### src/rtl/led_pkg.sv
// Shared types and defaults for the LED strobe stretcher.
package led_pkg;

   typedef enum logic [1:0] {
      IDLE = 2'd0,
      HOLD = 2'd1,
      FADE = 2'd2
   } led_state_t;

   localparam int LED_HOLD_CYCLES_DEF = 8;
   localparam int LED_PWM_BITS_DEF    = 4;

endpackage

### src/rtl/led_stretch_ch.sv
// One LED channel: stretches a strobe into a full-brightness hold, then an
// optional PWM fade-out (built only when LED_STRETCHER_FADE_EN is defined).
module led_stretch_ch
   import led_pkg::*;
#(
   parameter int HOLD_CYCLES = LED_HOLD_CYCLES_DEF,
   parameter int PWM_BITS    = LED_PWM_BITS_DEF
) (
   input  logic clk,
   input  logic rstbtn,
   input  logic enable,
   input  logic strobe,
   output logic led_out,
   output logic busy
);

   localparam int HW = $clog2(HOLD_CYCLES + 1);
   localparam logic [HW-1:0] HOLD_LOAD = HW'(HOLD_CYCLES - 1);
   localparam logic [HW-1:0] HOLD_ONE  = HW'(1);

   if (HOLD_CYCLES < 1 || PWM_BITS < 1) begin : g_bad_cfg
      $error("led_stretch_ch: HOLD_CYCLES and PWM_BITS must both be >= 1");
   end

   led_state_t    state;
   logic [HW-1:0] hold_cnt;

`ifdef LED_STRETCHER_FADE_EN
   localparam logic [PWM_BITS-1:0] PWM_MAX = '1;
   localparam logic [PWM_BITS-1:0] PWM_ONE = PWM_BITS'(1);

   logic [PWM_BITS-1:0] level;
   logic [PWM_BITS-1:0] pwm_cnt;
`endif

   // Disable beats strobe, strobe beats any normal transition out of a state.
   always_ff @(posedge clk or posedge rstbtn) begin
      if (rstbtn) begin
         state    <= IDLE;
         hold_cnt <= '0;
`ifdef LED_STRETCHER_FADE_EN
         level    <= '0;
         pwm_cnt  <= '0;
`endif
      end else if (!enable) begin
         state <= IDLE;
      end else if (strobe) begin
         state    <= HOLD;
         hold_cnt <= HOLD_LOAD;
      end else begin
         case (state)
            HOLD: begin
               if (hold_cnt == '0) begin
`ifdef LED_STRETCHER_FADE_EN
                  state   <= FADE;
                  level   <= PWM_MAX;
                  pwm_cnt <= '0;
`else
                  state   <= IDLE;
`endif
               end else begin
                  hold_cnt <= hold_cnt - HOLD_ONE;
               end
            end
`ifdef LED_STRETCHER_FADE_EN
            FADE: begin
               pwm_cnt <= pwm_cnt + PWM_ONE;
               // Each full PWM period dims by one step; level 1 is the last.
               if (pwm_cnt == PWM_MAX) begin
                  if (level == PWM_ONE) state <= IDLE;
                  else                  level <= level - PWM_ONE;
               end
            end
`endif
            default: ;
         endcase
      end
   end

   always_comb begin
      led_out = 1'b0;
      case (state)
         HOLD:    led_out = 1'b1;
`ifdef LED_STRETCHER_FADE_EN
         FADE:    led_out = (pwm_cnt < level);
`endif
         default: led_out = 1'b0;
      endcase
   end

   assign busy = (state != IDLE);

endmodule

### src/rtl/led_stretcher.sv
// Stretches blinker strobes into visible LED pulses, one channel per LED.
// Optional fade-out after the hold: define LED_STRETCHER_FADE_EN.
module led_stretcher
   import led_pkg::*;
#(
   parameter int NUM_CH      = 3,
   parameter int HOLD_CYCLES = LED_HOLD_CYCLES_DEF,
   parameter int PWM_BITS    = LED_PWM_BITS_DEF
) (
   input  logic              clk,
   input  logic              rstbtn,
   input  logic              enable,
   input  logic [NUM_CH-1:0] strobe,
   output logic [NUM_CH-1:0] led_out,
   output logic [NUM_CH-1:0] busy
);

   for (genvar g = 0; g < NUM_CH; g++) begin : g_ch
      led_stretch_ch #(
         .HOLD_CYCLES (HOLD_CYCLES),
         .PWM_BITS    (PWM_BITS)
      ) u_ch (
         .clk     (clk),
         .rstbtn  (rstbtn),
         .enable  (enable),
         .strobe  (strobe[g]),
         .led_out (led_out[g]),
         .busy    (busy[g])
      );
   end

endmodule
### config.mk
export PLATFORM = ihp-sg13g2
export DESIGN_NAME = led_stretcher
export DESIGN_NICKNAME = d
export VERILOG_FILES = /design/src/rtl/led_pkg.sv /design/src/rtl/led_stretch_ch.sv /design/src/rtl/led_stretcher.sv
export SDC_FILE = /design/constraint.sdc
export NUM_CORES = 1
export LEC_CHECK = 0
export ABC_AREA = 0
export BUFFER_PORTS_ARGS = -buffer_cell sg13g2_buf_2
export CORE_AREA = 20 20 83 86
export CTS_CLUSTER_SIZE = 8
export DETAILED_ROUTE_END_ITERATION = 6
export DIE_AREA = 0 0 103 106
export GPL_TIMING_DRIVEN = 1
export PLACE_DENSITY = 0.55
export SYNTH_ARGS = -nofsm -noshare
export SYNTH_HDL_FRONTEND = slang
export SYNTH_SLANG_ARGS = --single-unit
### constraint.sdc
create_clock -name clk -period 2 [get_ports clk]
set_input_delay 0.2 -clock clk [delete_from_list [all_inputs] [get_ports clk]]
set_output_delay 0.2 -clock clk [all_outputs]
set_load 0.01 [all_outputs]
# Word-level counts from Yosys, hierarchy flattened
# Index checks and enable logic that the tools add are counted.
op_classes:
  mux: 24
  n_reduce_logical: 15
  addsub: 3
  eq_ne: 12
ops:
  columns: ["op", "count"]
  rows:
  - ["2-to-1 mux 4 bit", 9]
  - ["2-to-1 mux 2 bit", 12]
  - ["!= test 3 x 1 -> 1 bit (second input constant)", 6]
  - ["zero test 4 bit", 3]
  - ["nonzero test 2 bit", 6]
  - ["subtractor 4 x 1 -> 4 bit (second input constant)", 3]
  - ["AND reduction 3 bit", 3]
  - ["== test 2 x 1 -> 1 bit (second input constant)", 3]
  - ["!= test 2 bit (second input constant)", 3]
  - ["AND reduction 2 bit", 3]
  - ["2-to-1 mux 1 bit", 3]
totals:
  wordCells: 60
  regBits: 18
  inputBits: 6
  out_inout_bits: 6

# Logic depth before layout (Yosys ltp)
# Gate-level depths: netlist (run 1).
logic_depth:
  ltp_word: 5
  depth_mapped: 5
  mapped_depth_nobuf: 3

# By module
# A second synthesis (run 1) with hierarchy kept.
hier_totals:
  cells_unflattened: 87
  area_unflattened_um2: 1382.5
by_module_without_submodules:
  columns: ["module", "area_per_inst_um2", "cells_each", "seq_area_each_um2", "n_inst"]
  rows:
  - ["led_stretch_ch", 460.8, 29, 244.9, 3]

# Least setup slack after synthesis (run 1)
# Ideal clock, no wire load.
synth_timing:
  path_type: "flip-flop to flip-flop"
  from: "reg g_ch[2].u_ch.state[0]"
  to: "reg g_ch[2].u_ch.hold_cnt[2]"
  setup_ps: 119
  path_stages_with_launch: 4
  t_arrival_ps: 531
  path_slack_ps: 1350
  t_required_ps: 1881
  n_path_buf: 0
  period_less_slack_ps: 650
  path_cell_list: "dfrbpq_1 -> nand2b_1 -> or4_1 -> nand3_1"
synth_between:
  elab_chain_len: 3
synth_lines:
  columns: ["element", "line_no", "rtl"]
  rows:
  - ["from (decl)", "led_stretch_ch.sv:25", "led_state_t state;"]
  - ["from (signal assigned)", "led_stretch_ch.sv:39", "state <= IDLE;"]
  - ["from (signal assigned)", "led_stretch_ch.sv:46", "state <= IDLE;"]
  - ["from (signal assigned)", "led_stretch_ch.sv:48", "state <= HOLD;"]
  - ["== test 2 x 1 -> 1 bit", "led_stretch_ch.sv:51", "case (state)"]
  - ["nonzero test 2 bit (no line)", null, null]
  - ["AND reduction 3 bit (no line)", null, null]
  - ["to (signal assigned)", "led_stretch_ch.sv:62", "hold_cnt <= hold_cnt - HOLD_ONE;"]
  - ["to (decl)", "led_stretch_ch.sv:26", "logic [HW-1:0] hold_cnt;"]
# Every way passes these cells.
# A chain may end at the register's enable or synchronous reset.

# Worst setup path after layout (run 1)
layout_timing:
  from: "in enable"
  to: "reg g_ch[1].u_ch.hold_cnt[1]"
layout_between:
  elab_chain_len: 1
layout_lines:
  columns: ["element", "line_no", "rtl"]
  rows:
  - ["from (decl)", "led_stretcher.sv:12", "input logic enable,"]
  - ["AND reduction 3 bit (no line)", null, null]
  - ["to (signal assigned)", "led_stretch_ch.sv:62", null]
  - ["to (decl)", "led_stretch_ch.sv:26", null]
# Every way passes these cells.

==> flow_summary_export.csv, run 1 <==
group,metric,value,unit
timing,setup_ws,1140,ps
cts,clock_insertion_delay_at_the_later_pin_of_the_skew_report,180,ps
logic_synthesis,netlist_top_cells_area,"dfrbpq_1 (49%), nand2_1 (5.3%), buf_8 (4.7%), o21ai_1 (4.2%), a21oi_1 (3.6%)",
finish,antenna-diode-count,0,
timing,slew_viol_final,0,
cts,cts_tree,"done",
pwr,totalPowerFinal,0.608,mW
critical_path,worst_setup_path_startpoint,"enable",
status,status,"finished, final reports clean",
logic_synthesis,synth_comb_area_leader,"simple AND/OR/NAND/NOR gates",
logic_synthesis,synth_seq_area_share,48.7,%
logic_synthesis,synth_xor_xnor_area_share,0,%
logic_synthesis,number_of_nets_in_the_synthesized_netlist,100,
timing,slew_hr,92.6,%
critical_path,worst-path-buf-inv,3,
die,n_tap_cell,0,
placed_design,dp_slack,951,ps
grt,global_route.overflow_total,0,
logic_synthesis,synthesis.yosys.warnings,1,
critical_path,critPathMaxFanout,8,
critical_path,critPathKind,"input pin to flip-flop",
critical_path,start_kind,"input pin",
timing,rsz_0062_raised_after_global_routing,"false",
cts,cts-buffers-inserted,5,
route,route.vias.total,667,
logic_synthesis,synth_simple_gate_area_share,28.6,%
route,route.final.wire_length,2.37,mm
grt,grt_antenna_before_repair,0,
cts,cts.hold.buffers_added,0,
timing,period_share,43.1,%
timing,worst_case_clock_skew,2.75,ps
timing,timing.final.hold_violations,0,
timing,number_of_max_fanout_violations_in_the_final_report,0,
critical_path,crit_top_cell,"buf_1",
finish,layout.cells.most_common,"buf_2",
critical_path,worst_path_dominant_cell_family,"buffers and inverters",
critical_path,worstPathRequired,2070,ps
route,drt-initial-drc-count,19,
cts,clk_path_buf_depth,2,
grt,maximum_number_of_pins_on_one_net_before_global_route_repair,9,
die,fp.coreArea,3770,um^2
critical_path,critical_path_arrival,930,ps
die,num_io_pins,12,
placed_design,gp_congestion,0.477,
die,start_util,40.0,%
die,die_w,103,um
logic_synthesis,synth_cell_types,21,
pwr,power.leakage,141,nW
timing,report.final.setup_viol,0,
cts,post-cts-setup-buffers,0,
critical_path,cpPeakStageDelay,190,ps
logic_synthesis,post_synth_design_cell_area,1510,um^2
finish,highest_count_cells_in_the_layout_ignoring_fill_and_taps,"buf_2 (16), dfrbpq_1 (15), nand2_1 (11)",
placed_design,estimated_wirelength_of_the_detail_placed_design,1.77,mm
critical_path,crit_slowest_cell,"buf_1",
logic_synthesis,postSynthRegisterBits,15,
placed_design,port_buffers,11,
job,timing.max_cap.violations,0,
hold_path,hold_path_startpoint,"strobe[1]",
logic_synthesis,synthesis.area_per_instance,16.1,um^2
critical_path,critical_path.cell_chain,"buf_2 -> buf_1 -> buf_1 -> nand3b_1 -> a22oi_1 -> o21ai_1",
finish,synthToLayoutAreaGrowth,4.81,%
timing,fin_setup_tns,0,ps
logic_synthesis,synth_largest_area_cell,"dfrbpq_1",
die,rows,16,
timing,timing.fmax,1160,MHz
route,postRouteAntennaNets,0,
cts,clock_transition_at_the_registers_of_the_reported_paths,50,ps
pwr,vdd.ir_drop.worst,3780,uV
cts,cts_repair_resize_count,0,
grt,globalRouteTotalUtil,3.51,%
logic_synthesis,synthMuxAreaShare,0,%
route,routedWlPerCell,22.1,um
logic_synthesis,compound_gate_portion_of_the_synthesized_area,13.3,%
grt,first_global_vias,654,
logic_synthesis,synthDominantCellAreaShare,48.7,%
logic_synthesis,postSynthCellCount,94,
cts,cts-root-buf,"buf_2",
route,firstDrtPassIters,5,
critical_path,worstReg2RegStart,"g_ch[1].u_ch.state[0]$_DFFE_PP0P_",
timing,worst-slew-pin-transition,185,ps
pwr,power-per-cell-area,384,nW/um^2
cts,cts_htree_levels,2,
die,die_height,106,um
finish,design.final.nets,114,
finish,layout-drive-gt1-share,18.7,%
critical_path,critPathCaptureType,"flip-flop",
hold_path,timing.hold.worst.class,"input pin to flip-flop",
timing,min_clock_period_post_route,863,ps
die,die_area,10900,um^2
route,vias_per_cell,6.23,
finish,filler_cell_count_in_the_final_layout,246,
route,drc,0,
grt,global_route_wire_length_before_repair,4.06,mm
cts,cts_sinks,15,
==> cells by family (layout without fill, tap and decap cells) <==
kind of cell / count (synthesis) / in the layout
and+or+nand+nor: 45 / 45
AOI/OAI and AO/OA: 20 / 20
buffers and inverters: 14 / 27
DFF: 15 / 15
==> Yosys cell counts <==
cell / count
inv_1: 5
a21oi_1: 6
or3_1: 1
nand2_1: 11
nor2_1: 5
buf_8: 3
nor2b_2: 2
or4_1: 3
nand2b_2: 2
nand3_1: 5
a221oi_1: 1
a22oi_1: 4
a21o_1: 2
o21ai_1: 7
buf_1: 6
nor3_1: 1
nand2b_1: 4
nand4_1: 4
nor2b_1: 5
nand3b_1: 2
dfrbpq_1: 15
==> state kept, by name, summed over array words and instances (netlist names) <==
name and cells:
g_ch.u_ch.hold_cnt 12, g_ch.u_ch.state 3
==> worst paths after layout <==
check | slack [ps] | endpoint | cells past startpoint
worst max-delay path | 1140 | g_ch[1].u_ch.hold_cnt[1]$_DFFE_PP0P_ | 6
worst min-delay path | 200 | g_ch[1].u_ch.state[0]$_DFFE_PP0P_ | 3
worst max register to register | 1250 | g_ch[1].u_ch.hold_cnt[2]$_DFFE_PP0P_ | 3
worst min register to register | 290 | g_ch[1].u_ch.hold_cnt[3]$_DFFE_PP0P_ | 2
max in group asynchronous | 1240 | g_ch[0].u_ch.hold_cnt[3]$_DFFE_PP0P_ | 4
min in group asynchronous | 280 | g_ch[0].u_ch.state[0]$_DFFE_PP0P_ | 2
==> cell type report <==
cell class | count | area (um^2) | area share [%]
Clock buffer | 5 | 45.4 | 2.87
Clock inverter | 1 | 5.44 | 0.344
Inverter | 5 | 27.2 | 1.72
Multi-Input combinational cell | 65 | 633 | 40.0
Sequential cell | 15 | 735 | 46.4
Timing Repair Buffer | 16 | 136 | 8.60
==> through the flow <==
step | std cells | utilization [%] | cell area (um^2) | hold WS (ps)
after global routing | 107 | 41.9 | 1580 | 190
after detailed placement | 101 | 40.6 | 1530 | 272
after global placement | 101 | 40.6 | 1530 | 281
final | 107 | 41.9 | 1580 | 199
after floorplan | 94 | - | 1510 | 253
after CTS | 107 | 41.9 | 1580 | 193
==> tightest hold or removal path, cell delays in order <==
cell and delay [ps]:
buf_2 80, a21oi_1 50, nor2b_1 30
==> report_power, final <==
part | switching [mW] | internal, mW
logic | 0.0281 | 0.0294
registers | 0.0177 | 0.414
clock network | 0.0675 | 0.0508
==> routing by layer <==
layer / global-route usage [%] / vias up / wire (um)
Metal1: - / 357 / -
Metal2: 9.98 / 298 / 1360
Metal3: 4.84 / 10 / 969
Metal4: 0 / 2 / 24
Metal5: 0 / - / 8
Power figures use the tool's default switching activity.
==> run 2, diff against run 1 <==
==> constraint.sdc (replaced) <==
create_clock -name clk -period 0.9 [get_ports clk]
set_input_delay 0.09 -clock clk [delete_from_list [all_inputs] [get_ports clk]]
set_output_delay 0.09 -clock clk [all_outputs]
set_load 0.01 [all_outputs]
==> flow_summary_export.csv, run 2 (synthesized netlist as in run 1, its figures left out) <==
group,metric,value,unit
status,status,"finished, final reports clean",
timing,timing.final.hold_violations,0,
timing,worst_case_clock_skew,3.66,ps
finish,layout-drive-gt1-share,19.3,%
route,amount_of_wire_on_metal3_after_detailed_routing,956,um
critical_path,critPathCaptureType,"flip-flop",
hold_path,worst_hold_path.num_cells,2,
critical_path,critPathMaxFanout,8,
route,routedWlPerCell,20.9,um
critical_path,worst_r2r_endpoint,"g_ch[2].u_ch.hold_cnt[2]$_DFFE_PP0P_",
finish,area.sequential,735,um^2
pwr,p_comb_share,9.7,%
cts,cts_htree_levels,2,
grt,global_route_wire_length_before_repair,3.90,mm
finish,antenna-diode-count,0,
timing,slew_viol_final,0,
die,fp.coreArea,3770,um^2
placed_design,gp_congestion,0.478,
finish,post_layout_nonfiller_instances,109,
placed_design,port_buffers,11,
cts,cts-buffers-inserted,5,
pwr,totalPowerFinal,1.34,mW
pwr,swShare,18.1,%
timing,min_clock_period_post_route,734,ps
timing,fin_hold_ws,102,ps
route,metal4_wirelength,35,um
job,timing.max_cap.violations,0,
grt,maximum_number_of_pins_on_one_net_before_global_route_repair,9,
route,route.final.wire_length,2.28,mm
cts,cts_tree,"done",
finish,area_taken_by_multi_input_logic_gates,633,um^2
grt,grt_antenna_before_repair,0,
die,n_tap_cell,0,
cts,clk_path_buf_depth,2,
die,rows,16,
cts,clock_insertion_delay_at_the_later_pin_of_the_skew_report,180,ps
timing,report.final.setup_viol,0,
hold_path,hold_path_startpoint,"strobe[2]",
cts,cts_repair_resize_count,0,
pwr,power.leakage,139,nW
route,postRouteAntennaNets,0,
placed_design,estimated_wirelength_of_the_detail_placed_design,1.77,mm
critical_path,worstPathRequired,960,ps
route,drt-initial-drc-count,29,
finish,largest_reg_flops,12,
cts,post-cts-setup-buffers,0,
finish,largestRegisters,"g_ch.u_ch.hold_cnt x12, g_ch.u_ch.state x3",
grt,globalRouteTotalUtil,3.42,%
cts,clock_transition_at_the_registers_of_the_reported_paths,40,ps
hold_path,timing.hold.worst.class,"input pin to flip-flop",
pwr,power-per-cell-area,841,nW/um^2
route,route.vias.total,641,
finish,largest-register,"g_ch.u_ch.hold_cnt",
critical_path,critPathKind,"flip-flop to flip-flop",
cts,cts-root-buf,"buf_2",
finish,layout.cells.most_common,"buf_2",
route,route.layer.metal2.wl,1.29,mm
timing,fin_setup_tns,0,ps
pwr,p_int,1.10,mW
grt,first_global_vias,678,
critical_path,rrSetupSlack,170,ps
finish,synthToLayoutAreaGrowth,5.89,%
timing,rsz_0062_raised_after_global_routing,"false",
die,die_height,106,um
pwr,vdd.ir_drop.worst,5180,uV
grt,global_route.overflow_total,0,
route,vias_per_cell,5.88,
timing,slew_hr,92.8,%
pwr,pwr-share-seq,71.4,%
hold_path,worst_hold_path.endpoint,"g_ch[2].u_ch.hold_cnt[3]$_DFFE_PP0P_",
critical_path,worstReg2RegStart,"g_ch[2].u_ch.state[0]$_DFFE_PP0P_",
critical_path,ff2ff_path_depth,3,
critical_path,critical_path_arrival,790,ps
die,die_area,10900,um^2
finish,highest_count_cells_in_the_layout_ignoring_fill_and_taps,"buf_2 (17), dfrbpq_1 (15), nand2_1 (11)",
route,drc,0,
pwr,p_clk_share,18.9,%
cts,cts_sinks,15,
timing,timing.fmax,1360,MHz
placed_design,placed_cell_area,1550,um^2
route,firstDrtPassIters,4,
die,num_io_pins,12,
timing,period_share,81.6,%
timing,number_of_max_fanout_violations_in_the_final_report,0,
cts,cts.hold.buffers_added,0,
critical_path,start_kind,"flip-flop",
finish,filler_cell_count_in_the_final_layout,248,
placed_design,dp_cells,103,
pwr,p_switching,0.243,mW
die,die_w,103,um
die,start_util,40.0,%
finish,final_design_area_no_fill,1600,um^2
finish,design.final.nets,116,
timing,worst-slew-pin-transition,181,ps
[run 2: critical path, stage by stage (launching register included)]
cell,delay [ps]
dfrbpq_1,260
nand2b_1,120
or4_1,200
nand3_1,40
[run 2: per-stage QoR]
step / setup WS [ps] / util, %
detailed placement: 180 / 41.0
floorplan: 250 / -
global placement: 191 / 41.0
global route: 114 / 42.4
finish: 166 / 42.4
CTS: 168 / 42.4
[run 2: power by group through the flow]
stage | Clock, mW | Sequential, mW | Combinational, mW
after floorplan | 0 | 0.957 | 0.108
after global placement | 0 | 0.969 | 0.131
after global routing | 0.300 | 0.962 | 0.146
after detailed placement | 0 | 0.969 | 0.132
final | 0.254 | 0.959 | 0.131
after CTS | 0.267 | 0.958 | 0.132
[run 2: routing by layer]
layer | part of all wire [%] | GRT usage [%] | vias to the layer above
Metal5 | 0 | 0 | -
Metal2 | 57 | 9.47 | 274
Metal3 | 42 | 4.90 | 5
Metal1 | - | - | 362
Metal4 | 1.5 | 0 | 0
[run 2: worst max path at each step]
stage	start	end	slack, ps	cells past startpoint
floorplan	g_ch[2].u_ch.state[0]$_DFFE_PP0P_	g_ch[2].u_ch.hold_cnt[2]$_DFFE_PP0P_	250	3
global placement	g_ch[2].u_ch.state[0]$_DFFE_PP0P_	g_ch[2].u_ch.hold_cnt[2]$_DFFE_PP0P_	190	3
detailed placement	enable	g_ch[2].u_ch.hold_cnt[2]$_DFFE_PP0P_	180	5
CTS	g_ch[2].u_ch.state[0]$_DFFE_PP0P_	g_ch[2].u_ch.hold_cnt[2]$_DFFE_PP0P_	170	3
global route	g_ch[1].u_ch.state[0]$_DFFE_PP0P_	g_ch[1].u_ch.hold_cnt[2]$_DFFE_PP0P_	110	3
finish	g_ch[2].u_ch.state[0]$_DFFE_PP0P_	g_ch[2].u_ch.hold_cnt[2]$_DFFE_PP0P_	170	3
[run 2: cell type report]
cell class / instances / area share, %
inverters: 5 / 1.70
repair buffers: 18 / 9.53
clock buffers: 5 / 2.84
clock inverters: 1 / 0.341
multi-input cells: 65 / 39.6
flip-flops and latches: 15 / 46.0
==> run 3, diff against run 2 <==
==> constraint.sdc (replaced) <==
create_clock -name clk -period 0.8 [get_ports clk]
set_input_delay 0.08 -clock clk [delete_from_list [all_inputs] [get_ports clk]]
set_output_delay 0.08 -clock clk [all_outputs]
set_load 0.01 [all_outputs]
==> flow_summary_export.csv, run 3 (synthesized netlist as in run 1, its figures left out) <==
group,metric,value,unit
die,die_w,103,um
timing,fin_hold_ws,80.5,ps
die,start_util,40.0,%
critical_path,worst-path-buf-inv,0,
critical_path,worstPathRequired,860,ps
timing,slew_hr,93.3,%
die,fp.coreArea,3770,um^2
critical_path,critPathCaptureType,"flip-flop",
timing,min_clock_period_post_route,714,ps
pwr,vdd.ir_drop.worst,6640,uV
die,die_height,106,um
cts,cts_repair_resize_count,0,
grt,global_route.overflow_total,0,
placed_design,port_buffers,11,
route,route.vias.total,647,
route,postRouteAntennaNets,0,
timing,slew_viol_final,0,
timing,worst-slew-pin-transition,167,ps
finish,largest-register,"g_ch.u_ch.hold_cnt",
finish,largest_reg_flops,12,
critical_path,crit_slowest_cell,"dfrbpq_1",
critical_path,start_kind,"flip-flop",
cts,clk_path_buf_depth,2,
cts,cts_htree_levels,2,
route,route.final.wire_length,2.28,mm
cts,cts_tree,"done",
grt,globalRouteTotalUtil,3.47,%
finish,layout-drive-gt1-share,20.9,%
grt,grt_antenna_before_repair,0,
timing,timing.fmax,1400,MHz
timing,number_of_max_fanout_violations_in_the_final_report,0,
finish,fin_util,43.0,%
cts,clock_insertion_delay_at_the_later_pin_of_the_skew_report,180,ps
timing,fin_setup_tns,0,ps
route,drc,0,
finish,synthToLayoutAreaGrowth,7.57,%
critical_path,critical_path_arrival,770,ps
job,timing.max_cap.violations,0,
pwr,power-per-cell-area,935,nW/um^2
finish,largestRegisters,"g_ch.u_ch.hold_cnt x12, g_ch.u_ch.state x3",
cts,post-cts-setup-buffers,0,
placed_design,gp_congestion,0.478,
placed_design,estimated_wirelength_of_the_detail_placed_design,1.75,mm
die,die_area,10900,um^2
route,firstDrtPassIters,4,
die,num_io_pins,12,
finish,layout.cells.most_common,"buf_2",
finish,highest_count_cells_in_the_layout_ignoring_fill_and_taps,"buf_2 (18), dfrbpq_1 (15), nand2_1 (11)",
cts,cts-buffers-inserted,5,
cts,cts-root-buf,"buf_2",
cts,clock_transition_at_the_registers_of_the_reported_paths,40,ps
die,rows,16,
grt,maximum_number_of_pins_on_one_net_before_global_route_repair,9,
route,vias_per_cell,5.88,
critical_path,critical_path.cell_chain,"nor2b_2 -> nand4_1 -> nand3_1",
route,routedWlPerCell,20.7,um
timing,worst_case_clock_skew,6.27,ps
timing,report.final.setup_viol,0,
status,status,"finished, final reports clean",
route,drt-initial-drc-count,26,
critical_path,cpPeakStageDelay,240,ps
hold_path,timing.hold.worst.class,"input pin to flip-flop",
critical_path,critPathKind,"flip-flop to flip-flop",
die,n_tap_cell,0,
finish,design.final.nets,117,
critical_path,critPathMaxFanout,7,
timing,rsz_0062_raised_after_global_routing,"false",
cts,cts.hold.buffers_added,0,
grt,first_global_vias,697,
grt,global_route_wire_length_before_repair,4.03,mm
critical_path,worst_path_dominant_cell_family,"simple AND/OR/NAND/NOR gates",
timing,period_share,89.3,%
timing,timing.final.hold_violations,0,
cts,cts_sinks,15,
pwr,power.leakage,140,nW
finish,antenna-diode-count,0,
-- run 3: through the flow --
| step | cells | power (mW) | instance area [um^2] | worst slack [ps] |
|---|---|---|---|---|
| floorplan | 94 | 1.20 | 1510 | 150 |
| global placement | 104 | 1.24 | 1570 | 103 |
| detailed placement | 104 | 1.24 | 1570 | 89.4 |
| CTS | 110 | 1.53 | 1620 | 77.4 |
| global route | 110 | 1.59 | 1620 | 10.3 |
| finish | 110 | 1.52 | 1620 | 85.8 |
-- run 3: worst paths after layout --
check                                                           from                              endpoint  slack [ps]  cells past startpoint
worst max-delay path               g_ch[1].u_ch.state[0]$_DFFE_PP0P_  g_ch[1].u_ch.hold_cnt[2]$_DFFE_PP0P_          90                      3
worst min-delay path                                       strobe[2]  g_ch[2].u_ch.hold_cnt[3]$_DFFE_PP0P_          80                      2
worst max register to register     g_ch[1].u_ch.state[0]$_DFFE_PP0P_  g_ch[1].u_ch.hold_cnt[2]$_DFFE_PP0P_          90                      3
worst min register to register  g_ch[1].u_ch.hold_cnt[3]$_DFFE_PP0P_  g_ch[1].u_ch.hold_cnt[3]$_DFFE_PP0P_         280                      2
max in group asynchronous                                     rstbtn  g_ch[2].u_ch.hold_cnt[3]$_DFFE_PP0P_         400                      3
min in group asynchronous                                     rstbtn  g_ch[2].u_ch.hold_cnt[1]$_DFFE_PP0P_         210                      2
-- run 3: metal layers --
layer	global-route usage, %	vias to the layer above	wire [um]
Metal2	9.01	274	1280
Metal4	0	0	14
Metal3	5.40	8	984
Metal1	-	365	-
Metal5	0	-	0
-- run 3: cell type report --
type                       count  area [um^2]
sequential                    15          735
fill                         240         2150
timing repair buffer          19          178
clock buffer                   5         45.4
multi-input combinational     65          633
clock inverter                 1         5.44
inverter                       5         27.2
-- run 3: where the power goes --
group	internal, mW	switching, mW
Combinational	0.0809	0.0726
Sequential	1.04	0.0412
Clock	0.127	0.162
Total	1.24	0.276
